[config.mk]
export PLATFORM = ihp-sg13g2
export DESIGN_NAME = alu_logic_serial
export DESIGN_NICKNAME = d
export VERILOG_FILES = /design/src/rtl/alu_logic_serial.sv
export SDC_FILE = /design/constraint.sdc
export NUM_CORES = 1
export LEC_CHECK = 0
export ABC_AREA = 1
export BUFFER_PORTS_ARGS = -buffer_cell sg13g2_buf_2
export CAP_MARGIN = 20
export CORE_UTILIZATION = 40
export CTS_CLUSTER_DIAMETER = 200
export DETAILED_ROUTE_END_ITERATION = 6
export MAX_ROUTING_LAYER = Metal4
export SETUP_SLACK_MARGIN = 0.15
export SLEW_MARGIN = 20
export SYNTH_ARGS = -nofsm -noshare
export SYNTH_HDL_FRONTEND = slang
export SYNTH_SLANG_ARGS = --single-unit
export TNS_END_PERCENT = 10
[constraint.sdc]
create_clock -name clk -period 1.1 [get_ports clk]
set_input_delay 0.055 -clock clk [delete_from_list [all_inputs] [get_ports clk]]
set_output_delay 0.055 -clock clk [all_outputs]
set_load 0.005 [all_outputs]
[src/rtl/alu_logic_serial.sv]
// Bit-serial AND/OR/XOR/NOT engine with valid/ready request and response channels.
// Optional zero flag on the result is enabled by defining ALU_LOGIC_ZFLAG_EN.
module alu_logic_serial #(
    parameter int WIDTH = 8
) (
    input  logic             clk,
    input  logic             rst,
    input  logic             in_valid,
    output logic             in_ready,
    input  logic [1:0]       op,
    input  logic [WIDTH-1:0] x,
    input  logic [WIDTH-1:0] y,
    output logic             out_valid,
    input  logic             out_ready,
    output logic [WIDTH-1:0] result,
    output logic             busy
`ifdef ALU_LOGIC_ZFLAG_EN
    ,
    output logic             zero
`endif
);

    localparam int CW = (WIDTH > 1) ? $clog2(WIDTH) : 1;
    localparam logic [CW-1:0] CNT_LAST = CW'(WIDTH - 1);

    typedef enum logic [1:0] {
        ST_IDLE  = 2'd0,
        ST_SHIFT = 2'd1,
        ST_DONE  = 2'd2
    } state_t;

    state_t           state_q, state_d;
    logic [CW-1:0]    cnt_q, cnt_d;
    logic [WIDTH-1:0] x_q, x_d;
    logic [WIDTH-1:0] y_q, y_d;
    logic [1:0]       op_q, op_d;
    logic [WIDTH-1:0] acc_q, acc_d;
    logic [WIDTH-1:0] result_q, result_d;
    logic             out_valid_q, out_valid_d;
    logic             bit_s;
    logic [WIDTH-1:0] acc_bit_s;
    logic             last_s;

    function automatic logic logic_bit(input logic [1:0] sel, input logic a, input logic b);
        case (sel)
            2'b00:   return a & b;
            2'b01:   return a | b;
            2'b10:   return a ^ b;
            default: return ~a;
        endcase
    endfunction

    // Current bit result and the accumulator with that bit merged in.
    always_comb begin
        bit_s           = logic_bit(op_q, x_q[cnt_q], y_q[cnt_q]);
        acc_bit_s       = acc_q;
        acc_bit_s[cnt_q] = bit_s;
        last_s          = (cnt_q == CNT_LAST);
    end

    // Next-state and datapath control for the IDLE/SHIFT/DONE sequence.
    always_comb begin
        state_d     = state_q;
        cnt_d       = cnt_q;
        x_d         = x_q;
        y_d         = y_q;
        op_d        = op_q;
        acc_d       = acc_q;
        result_d    = result_q;
        out_valid_d = out_valid_q;
        case (state_q)
            ST_IDLE: begin
                if (in_valid) begin
                    x_d     = x;
                    y_d     = y;
                    op_d    = op;
                    cnt_d   = '0;
                    acc_d   = '0;
                    state_d = ST_SHIFT;
                end else begin
                    state_d = ST_IDLE;
                end
            end
            ST_SHIFT: begin
                acc_d = acc_bit_s;
                if (last_s) begin
                    result_d    = acc_bit_s;
                    out_valid_d = 1'b1;
                    cnt_d       = '0;
                    state_d     = ST_DONE;
                end else begin
                    cnt_d = cnt_q + CW'(1);
                end
            end
            ST_DONE: begin
                if (out_ready) begin
                    out_valid_d = 1'b0;
                    state_d     = ST_IDLE;
                end else begin
                    state_d = ST_DONE;
                end
            end
            default: begin
                out_valid_d = 1'b0;
                state_d     = ST_IDLE;
            end
        endcase
    end

    // State and datapath registers; reset discards any in-flight operation.
    always_ff @(posedge clk or posedge rst) begin
        if (rst) begin
            state_q     <= ST_IDLE;
            cnt_q       <= '0;
            x_q         <= '0;
            y_q         <= '0;
            op_q        <= 2'b00;
            acc_q       <= '0;
            result_q    <= '0;
            out_valid_q <= 1'b0;
        end else begin
            state_q     <= state_d;
            cnt_q       <= cnt_d;
            x_q         <= x_d;
            y_q         <= y_d;
            op_q        <= op_d;
            acc_q       <= acc_d;
            result_q    <= result_d;
            out_valid_q <= out_valid_d;
        end
    end

    assign in_ready  = (state_q == ST_IDLE);
    assign busy      = (state_q != ST_IDLE);
    assign out_valid = out_valid_q;
    assign result    = result_q;

`ifdef ALU_LOGIC_ZFLAG_EN
    logic zero_q;

    // Zero flag loads with the result on completion and holds until the next one.
    always_ff @(posedge clk or posedge rst) begin
        if (rst) begin
            zero_q <= 1'b0;
        end else if ((state_q == ST_SHIFT) && last_s) begin
            zero_q <= (acc_bit_s == '0);
        end else begin
            zero_q <= zero_q;
        end
    end

    assign zero = zero_q;
`endif

endmodule
# After elaboration in Yosys (flattened, before gate mapping)
# Cells that the tools add are included.
[totals]
reg_bits = 40
latchBits = 0
ramBits = 0
romBits = 0
inputBits = 22
output_inout_bits = 11
word_cells = 53
n_memories = 0
[op_classes]
add_sub_neg = 1
mul = 0
div = 0
n_lt_le_gt_ge = 2
eq_ne = 8
shift = 0
mux = 20
bitwise = 5
reduce_logical = 9
[ops]
columns = ["operator", "n"]
rows = [
  ["$pmux 8 s2", 1],
  ["$bwmux 8", 1],
  ["$mux 8", 1],
  ["$bmux 1 s3", 2],
  ["$mux 1", 6],
  ["$mux 3", 2],
  ["$ne 2x2->1 const B", 3],
  ["$pmux 1 s3", 2],
  ["$pmux 2 s3", 1],
  ["$pmux 3 s2", 1],
  ["$reduce_and 2->1", 3],
  ["$eq 2x1->1 const B", 2],
  ["$eq 2x2->1 const B", 2],
  ["$logic_not 2->1", 2],
  ["$lt 3x4->1 const B", 1],
  ["$mux 2", 2],
  ["$reduce_bool 2->1", 2],
  ["$add 3x1->3 const B", 1],
  ["$demux 1 s3", 1],
  ["$eq 3x3->1 const B", 1],
  ["$ge 3x1->1 const B", 1],
  ["$reduce_and 3->1", 1],
  ["$not 1->1", 2],
  ["$and 1x1->1", 1],
  ["3 further kinds", 3],
]

# Depth between registers and ports, before layout
# Gate-level depths: netlist (run 1).
[logic_depth]
word_depth = 6
ltp_mapped = 14
ltp_nobuf = 13

# Worst setup path after synthesis (run 1)
# OpenSTA, ideal clock, no wires.
[synth_timing]
path_kind = "register to register"
from = "register cnt_q[1]"
to = "register acc_q[0]"
setup_time_ns = 0.120
arrival_time_ns = 1.030
t_required_ns = 0.980
path_slack_ns = -0.050
stages_incl_launch_ff = 15
path_buffers = 1
period_less_slack_ns = 1.150
cell_sequence = "dfrbpq_1 -> nand2_2 -> nor2b_2 -> inv_1 -> nor2b_1 -> nor2_1 -> nand2_1 -> nor2_2 -> nand2_2 -> nand2_1 -> nand3_1 -> buf_4 -> nand3_1 -> nand3_1 -> nand2_1"
[synth_via]
elab_chain_len = 6
elab_cells_between_ends = 16
cone_classes = "order compare: 2; mux: 9; bitwise: 4; reduce/logical: 1"
[synth_lines]
columns = ["element", "line", "text"]
rows = [
  ["start: declaration", "33", "logic [CW-1:0] cnt_q, cnt_d;"],
  ["start signal: assignment", "123", "cnt_q <= cnt_d;"],
  ["$lt 3x4->1 (implied by the code), or another cell as far along", "57", "acc_bit_s[cnt_q] = bit_s;"],
  ["$logic_and 1x1->1 (implied by the code) or $mux 1 (tied branches)", "57, 55", ""],
  ["$mux 1 (implied by the code), or another cell as far along", "57", ""],
  ["$demux 1 s3 or $pmux 1 s3 (tied branches)", "57, 45", ""],
  ["$bwmux 8 *", "57", ""],
  ["$pmux 8 s2 *", "71", "case (state_q)"],
  ["end signal: assignment", "118", "acc_q <= '0;"],
  ["end signal: assignment", "127", "acc_q <= acc_d;"],
  ["end: declaration", "37", "logic [WIDTH-1:0] acc_q, acc_d;"],
]
# Mark *: on every way between the ends. The rest lies on a longest branch, timed or not. The select of a mux whose other input is x is not followed.
# A chain may end at the register's enable or synchronous reset.

# Final worst setup path (run 1)
[layout_timing]
from = "register cnt_q[2]"
to = "register result_q[4], in the netlist result[4]"
[layout_via]
elab_chain_len = 5
elab_cells_between_ends = 17
cone_classes = "order compare: 2; eq/ne: 1; mux: 8; bitwise: 4; reduce/logical: 2"
[layout_lines]
columns = ["element", "line", "text"]
rows = [
  ["$lt 3x4->1 (implied by the code), or another cell as far along", "57", ""],
  ["$logic_and 1x1->1 (implied by the code) or $mux 1 (tied branches)", "57, 55", ""],
  ["$mux 1 (implied by the code), or another cell as far along", "57", ""],
  ["$demux 1 s3 or $pmux 1 s3 (tied branches)", "57, 45", ""],
  ["$bwmux 8", "57", ""],
  ["end signal: assignment", "128", "result_q <= result_d;"],
  ["end: declaration", "38", "logic [WIDTH-1:0] result_q, result_d;"],
]
# Parallel ways exist; a longest one is shown, timed or not. The select of a mux whose other input is x is not followed.

==> results of run 1 <==
==> cell families (layout without fill, tap and decap cells) <==
| logic type | count (synthesis) | after routing | share of synthesized area |
|---|---|---|---|
| AOI/OAI and AO/OA | 14 | 14 | 0.03764 |
| muxes | 16 | 16 | 0.08252 |
| buffers and inverters | 33 | 145 | 0.06447 |
| and+or+nand+nor | 111 | 111 | 0.2723 |
| DFF | 39 | 39 | 0.5431 |
==> synth_stat cells, drive strengths merged <==
master / number / area, um2
inv: 26 / 150.6
nand3b: 2 / 25.40
or2: 2 / 18.14
a21oi: 6 / 54.43
dfrbpq: 39 / 1911
nand4: 1 / 10.89
mux2: 16 / 290.3
nor2: 18 / 148.8
a21o: 1 / 12.70
a22oi: 1 / 10.85
nor2b: 8 / 76.20
nand2b: 7 / 63.50
nand2: 44 / 344.7
nor3: 1 / 16.33
o21ai: 6 / 54.43
nand3: 28 / 254.0
buf: 7 / 76.20
==> registers in the layout, indices dropped and copies added (netlist names) <==
signal     cells
acc_q          7
cnt_q          3
op_q           2
out_valid      1
result         8
state_q        2
x_q            8
y_q            8
==> routing by layer <==
metal / global-route usage / share of wire
Metal4: 0.002585 / 0.014
Metal3: 0.09747 / 0.46
Metal5: - / 0
Metal2: 0.1359 / 0.52
==> metrics by stage <==
stage	util	TNS (ns)	setup slack, ns	cell area, um2	power, mW
after floorplan	-	0	0.0005913	3524	4.352
after global placement	0.4850	-1.657	-0.1591	4097	4.946
after detailed placement	0.4850	-2.011	-0.1939	4097	4.987
after CTS	0.5326	-1.680	-0.1653	4500	5.796
after global routing	0.5537	-3.242	-0.3067	4678	6.228
final	0.5537	-1.841	-0.1735	4678	5.819
==> power groups by stage <==
| stage | clock (mW) | combinational (mW) | sequential, mW |
|---|---|---|---|
| after floorplan | 0 | 1.33 | 3.02 |
| after global placement | 0 | 1.85 | 3.10 |
| after detailed placement | 0 | 1.88 | 3.11 |
| after CTS | 0.725 | 1.98 | 3.09 |
| after global routing | 0.785 | 2.31 | 3.14 |
| final | 0.700 | 2.04 | 3.08 |
==> critical path, stage by stage, from the launching register on <==
cell and delay, ns:
dfrbpq_2 0.24, buf_8 0.10, nor2_2 0.04, inv_2 0.04
nor2b_1 0.03, nor2_1 0.06, nand2_1 0.07, nor2_2 0.08
nand2_2 0.07, nand2_2 0.04, nand3_1 0.09, buf_2 0.11
nand3_1 0.06, nand3_1 0.08, nand2_1 0.04
==> worst paths after layout <==
path,cells after the start,to,startpoint,slack (ns)
worst min register to register,2,result[1],result[1],0.29
max in group asynchronous,4,result[3],rst,0.63
min in group asynchronous,2,y_q[3],rst,0.14
worst max-delay path,14,result[4],cnt_q[2],-0.17
worst min-delay path,2,x_q[4],x[4],0.02
worst max register to register,14,result[4],cnt_q[2],-0.17
==> final cells by class <==
cell class	instances	area, um2
clock buffer	15	174.2
inverter	26	156.0
fill	487	3770
sequential	39	1916
timing repair buffer	103	1031
clock inverter	1	5.443
multi-input combinational	141	1395
==> repair_timing <==
item,CTS,global route
hold endpoints to repair,10,7
endpoints found under the setup margin,12,27
setup buffers,3,5
resized for setup,5,7
pin swaps,5,10
hold buffers,10,7
==> metrics.csv, run 1 <==
metric,value,unit
clock transition at the registers of the reported paths,0.04,ns
Slew headroom,0.9345,
final setup fails,12,
core area,0.008448,mm2
first-pass GRT wire length,10.29,mm
RSZ-0062 raised after global routing,yes,
Clock power frac,0.120,
Lkg Pwr,263.1,nW
fin crit share,1.158,
post-synthesis sequential area ratio,0.5431,
CTS buffer count,9,
maxcap violations,0,
Comb pwr share,0.351,
overall die height,128.8,um
worst min-delay path class,input port to register,
Rows,24,
WP data arrival,1.39,ns
sw frac,0.2689,
DRT Pass-1 Iters,4,
Switching Power,1.565,mW
area grow syn2layout,32.96,%
port bufs,32,
most frequent cells in the layout,"buf_1 (48), buf_2 (40), dfrbpq_1 (36)",
distinct cell type count after synthesis,25,
CTS Sinks,39,
Metal4 wire length,89,um
Mapped Area,0.003518,mm2
via-per-instance ratio,5.129,
Mapped Cells,213,
Yosys warnings,1,
Die ar.,0.01659,mm2
Longest Clk Path Bufs,2,
Slew @ Worst Pin,0.1641,ns
CTS tree,built,
vias in the first global route,1814,
chip width,128.8,um
Internal,4.254,mW
post-synthesis net count,235,
Worst Skew,0.008319,ns
WL final,6.323,mm
failing checks,setup timing,
largest net degree at the start of global routing,9,
Final Max Tran Viols,0,
fin cells,325,
maximum VDD drop,11020,uV
Fin. Hold Viols,0,
antenna violations before repair,0,
data required time of the worst path,1.21,ns
critical path type,register to register,
Final Hold Slack,0.02287,ns
startpoint types,register,
drt drc,0,
sequential power share,0.529,
num ports,33,
initial core utilization,0.4165,
clk root buf,buf_4,
syn avg cell area,16.52,um2
DR WL/cell,19.46,um
antenna-violating nets left,0,
Pwr Density,1244,mW/mm2
"most common cell after layout, fill and taps aside",buf_1,
highest clock rate,785.3,MHz
post-layout worst setup margin,-0.1735,ns
Placed Cells,284,
max-fanout violation count,0,
Metal2 WL,3.310,mm
Detailed Place HPWL,4.761,mm
overall routing resource usage,0.08039,
share of post-route cells with drive strength above 1,0.2462,
Period minus WS final,1.273,ns
Ant. Diodes,0,
Overflow after GRT,0,
CP Max Fanout,6,
Tapcells,0,
drt first-iter violations,91,
status,finished with violations,
CTS H-tree depth,3,
total number of vias,1667,
Clock Latency Late Sink,0.23,ns
#FFs+latches synth,39,
Crit. End Element,register,
Placer Congestion,0.6064,
# nets final,342,
Routed Metal3 length,2.923,mm
Note: power is estimated with default switching activity, not from simulation.
==> run 2: changes to the inputs <==
--- a/config.mk
+++ b/config.mk
@@ -7,11 +7,11 @@
 export LEC_CHECK = 0
 export ABC_AREA = 1
 export BUFFER_PORTS_ARGS = -buffer_cell sg13g2_buf_2
-export CAP_MARGIN = 20
-export CORE_UTILIZATION = 40
+export CORE_UTILIZATION = 35
 export CTS_CLUSTER_DIAMETER = 200
 export DETAILED_ROUTE_END_ITERATION = 6
 export MAX_ROUTING_LAYER = Metal4
+export RECOVER_POWER = 100
 export SETUP_SLACK_MARGIN = 0.15
 export SLEW_MARGIN = 20
 export SYNTH_ARGS = -nofsm -noshare
==> run 2 against run 1 <==
Effect of this change:
- the flow still finishes with violations (setup timing)
- routed wire length is 1.9% higher
- global-route usage shrank 0.87 points
- core utilization fell by 8.3 points
- register-to-register slack got worse by 0.03 ns
- die area rose by 10%
- total power up 1.1%
- sequential power is essentially flat
- fmax fell by 2.3%
- sequential share of layout area increased by 0.55 points
- clock power about the same
==> metrics.csv, run 2 (same netlist as run 1, synthesis figures left out) <==
metric,value,unit,change
largest net degree at the start of global routing,9,,unchanged
Crit. End Element,register,,unchanged
critical path type,register to register,,unchanged
post-layout worst setup margin,-0.2038,ns,was -0.1735 ns
Worst Skew,0.007605,ns,was 0.008319 ns
num ports,33,,unchanged
CP max stage delay,0.25,ns,was 0.24 ns
Detailed Place HPWL,4.871,mm,was 4.761 mm
overall die height,135.3,um,was 128.8 um
Finished Cell Area,0.004616,mm2,was 0.004678 mm2
Pwr Density,1275,mW/mm2,was 1244 mW/mm2
Rows,26,,was 24
maxcap violations,0,,unchanged
Routed Metal3 length,2.946,mm,was 2.923 mm
total number of vias,1629,,was 1667
clock transition at the registers of the reported paths,0.04,ns,about the same
Slew @ Worst Pin,0.2304,ns,was 0.1641 ns
Lkg Pwr,349.2,nW,was 263.1 nW
final setup fails,12,,unchanged
drt drc,0,,unchanged
via-per-instance ratio,5.123,,was 5.129
Final TNS setup,-2.149,ns,was -1.841 ns
core area,0.009812,mm2,was 0.008448 mm2
Crit path top cell by count,nand2_2,,was nand3_1
Clock Latency Late Sink,0.23,ns,about the same
Overflow after GRT,0,,unchanged
startpoint types,register,,unchanged
worst min-delay path class,input port to register,,unchanged
CTS H-tree depth,3,,unchanged
Fin. Hold Viols,0,,unchanged
DR top layer,Metal4,,unchanged
clk root buf,buf_4,,unchanged
failing checks,setup timing,,unchanged
Placer Congestion,0.5838,,was 0.6064
Tapcells,0,,unchanged
Ant. Diodes,0,,unchanged
share of post-route cells with drive strength above 1,0.2044,,was 0.2462
CTS tree,built,,unchanged
"Slowest-stage cell, CP",dfrbpq_2,,unchanged
first-pass GRT wire length,10.19,mm,was 10.29 mm
CP Max Fanout,8,,was 6
Hold Startpoint,y[2],,was x[4]
Metal4 wire length,139,um,was 89 um
fin crit share,1.185,,was 1.158
Final Hold Slack,0.01368,ns,was 0.02287 ns
register area,0.001916,mm2,unchanged
vias in the first global route,1766,,was 1814
Longest Clk Path Bufs,2,,unchanged
dpl cell area,0.004097,mm2,unchanged
antenna violations before repair,0,,unchanged
# nets final,335,,was 342
port bufs,32,,unchanged
"most common cell after layout, fill and taps aside",buf_1,,unchanged
CP Buf/Inv Count,1,,was 3
area grow syn2layout,31.20,%,was 32.96%
highest clock rate,767.0,MHz,was 785.3 MHz
most frequent cells in the layout,"buf_1 (56), nand2_1 (36), dfrbpq_1 (36)",,"was buf_1 (48), buf_2 (40), dfrbpq_1 (36)"
Placed Cells,279,,was 284
status,finished with violations,,unchanged
Crit Reg-Reg Startpoint,cnt_q[0],,was cnt_q[2]
Final Max Tran Viols,0,,unchanged
family with the most delay on the worst path,simple AND/OR/NAND/NOR gates,,unchanged
DR WL/cell,20.26,um,was 19.46 um
antenna-violating nets left,0,,unchanged
Multi-input gate area,0.001392,mm2,was 0.001395 mm2
fin cells,318,,was 325
Die ar.,0.01830,mm2,was 0.01659 mm2
WL final,6.443,mm,was 6.323 mm
chip width,135.3,um,was 128.8 um
max-fanout violation count,0,,unchanged
Period minus WS final,1.304,ns,was 1.273 ns
initial core utilization,0.3585,,was 0.4165
DRT Pass-1 Iters,4,,unchanged
CTS Sinks,39,,unchanged
Filler cells,610,,was 487
"critical path, cell by cell",nand2_2 -> nor2b_2 -> nand2_1 -> nand2_1 -> nor2b_2 -> nand2_2 -> nand2_2 -> nand2_2 -> nand3b_1 -> buf_8 -> nand3_1 -> nand3_1 -> nand2_1,,was buf_8 -> nor2_2 -> inv_2 -> nor2b_1 -> nor2_1 -> nand2_1 -> nor2_2 -> nand2_2 -> nand2_2 -> nand3_1 -> buf_2 -> nand3_1 -> nand3_1 -> nand2_1
overall routing resource usage,0.07164,,was 0.08039
WP data arrival,1.42,ns,was 1.39 ns
Metal2 WL,3.357,mm,was 3.310 mm
Total Power,5.883,mW,was 5.819 mW
drt first-iter violations,62,,was 91
RSZ-0062 raised after global routing,yes,,unchanged
Slew headroom,0.9081,,was 0.9345
data required time of the worst path,1.21,ns,about the same
maximum VDD drop,10390,uV,was 11020 uV
CTS buffer count,9,,unchanged
critical path startpoint,cnt_q[0],,was cnt_q[2]
## run 2: worst reg2reg max path, delay by kind of cell (launching register included)
kind                   cells  stage delay, ns
and+or+nand+nor           12            0.84
DFF                        1            0.25
buffers and inverters      1            0.12
## run 2: stage by stage
step                        util  worst slack, ns
final                     0.4704          -0.2038
after global routing      0.4704          -0.3305
after CTS                 0.4460          -0.1963
after detailed placement  0.4175          -0.2137
after global placement    0.4175          -0.1800
after floorplan                -        0.0005913
## run 2: area by class of cell
type | instances | share of cell area
clock buffers | 15 | 0.03774
clock inverters | 1 | 0.001179
flip-flops and latches | 39 | 0.4151
repair buffers | 96 | 0.2099
multi-input cells | 141 | 0.3015
inverters | 26 | 0.03459
## run 2: final timing paths
| path | depth (start not counted) | slack [ns] | endpoint |
|---|---|---|---|
| max | 13 | -0.20 | result[0] |
| min | 2 | 0.01 | y_q[2] |
| max reg2reg | 13 | -0.20 | result[0] |
| min reg2reg | 2 | 0.29 | result[6] |
| max in group asynchronous | 4 | 0.37 | result[6] |
| min in group asynchronous | 2 | 0.17 | cnt_q[2] |
## run 2: what timing repair did
item                                    in CTS  in global routing
endpoints found under the setup margin      28                 34
pin swaps                                    2                  5
resized for setup                            7                 11
hold endpoints to repair                     2                 14
setup buffers                                5                  2
hold buffers                                 2                 14
## run 2: per-layer routing
layer,GRT usage,vias up
Metal1,-,927
Metal2,0.1197,675
Metal3,0.08967,27
Metal4,0,0
Metal5,-,-
## run 2: power breakdown
| group | internal, mW | total (mW) | switching (mW) |
|---|---|---|---|
| sequential | 2.81 | 3.06 | 0.254 |
| clock | 0.363 | 0.697 | 0.334 |
| combinational | 1.13 | 2.12 | 0.994 |
| total | 4.30 | 5.88 | 1.58 |
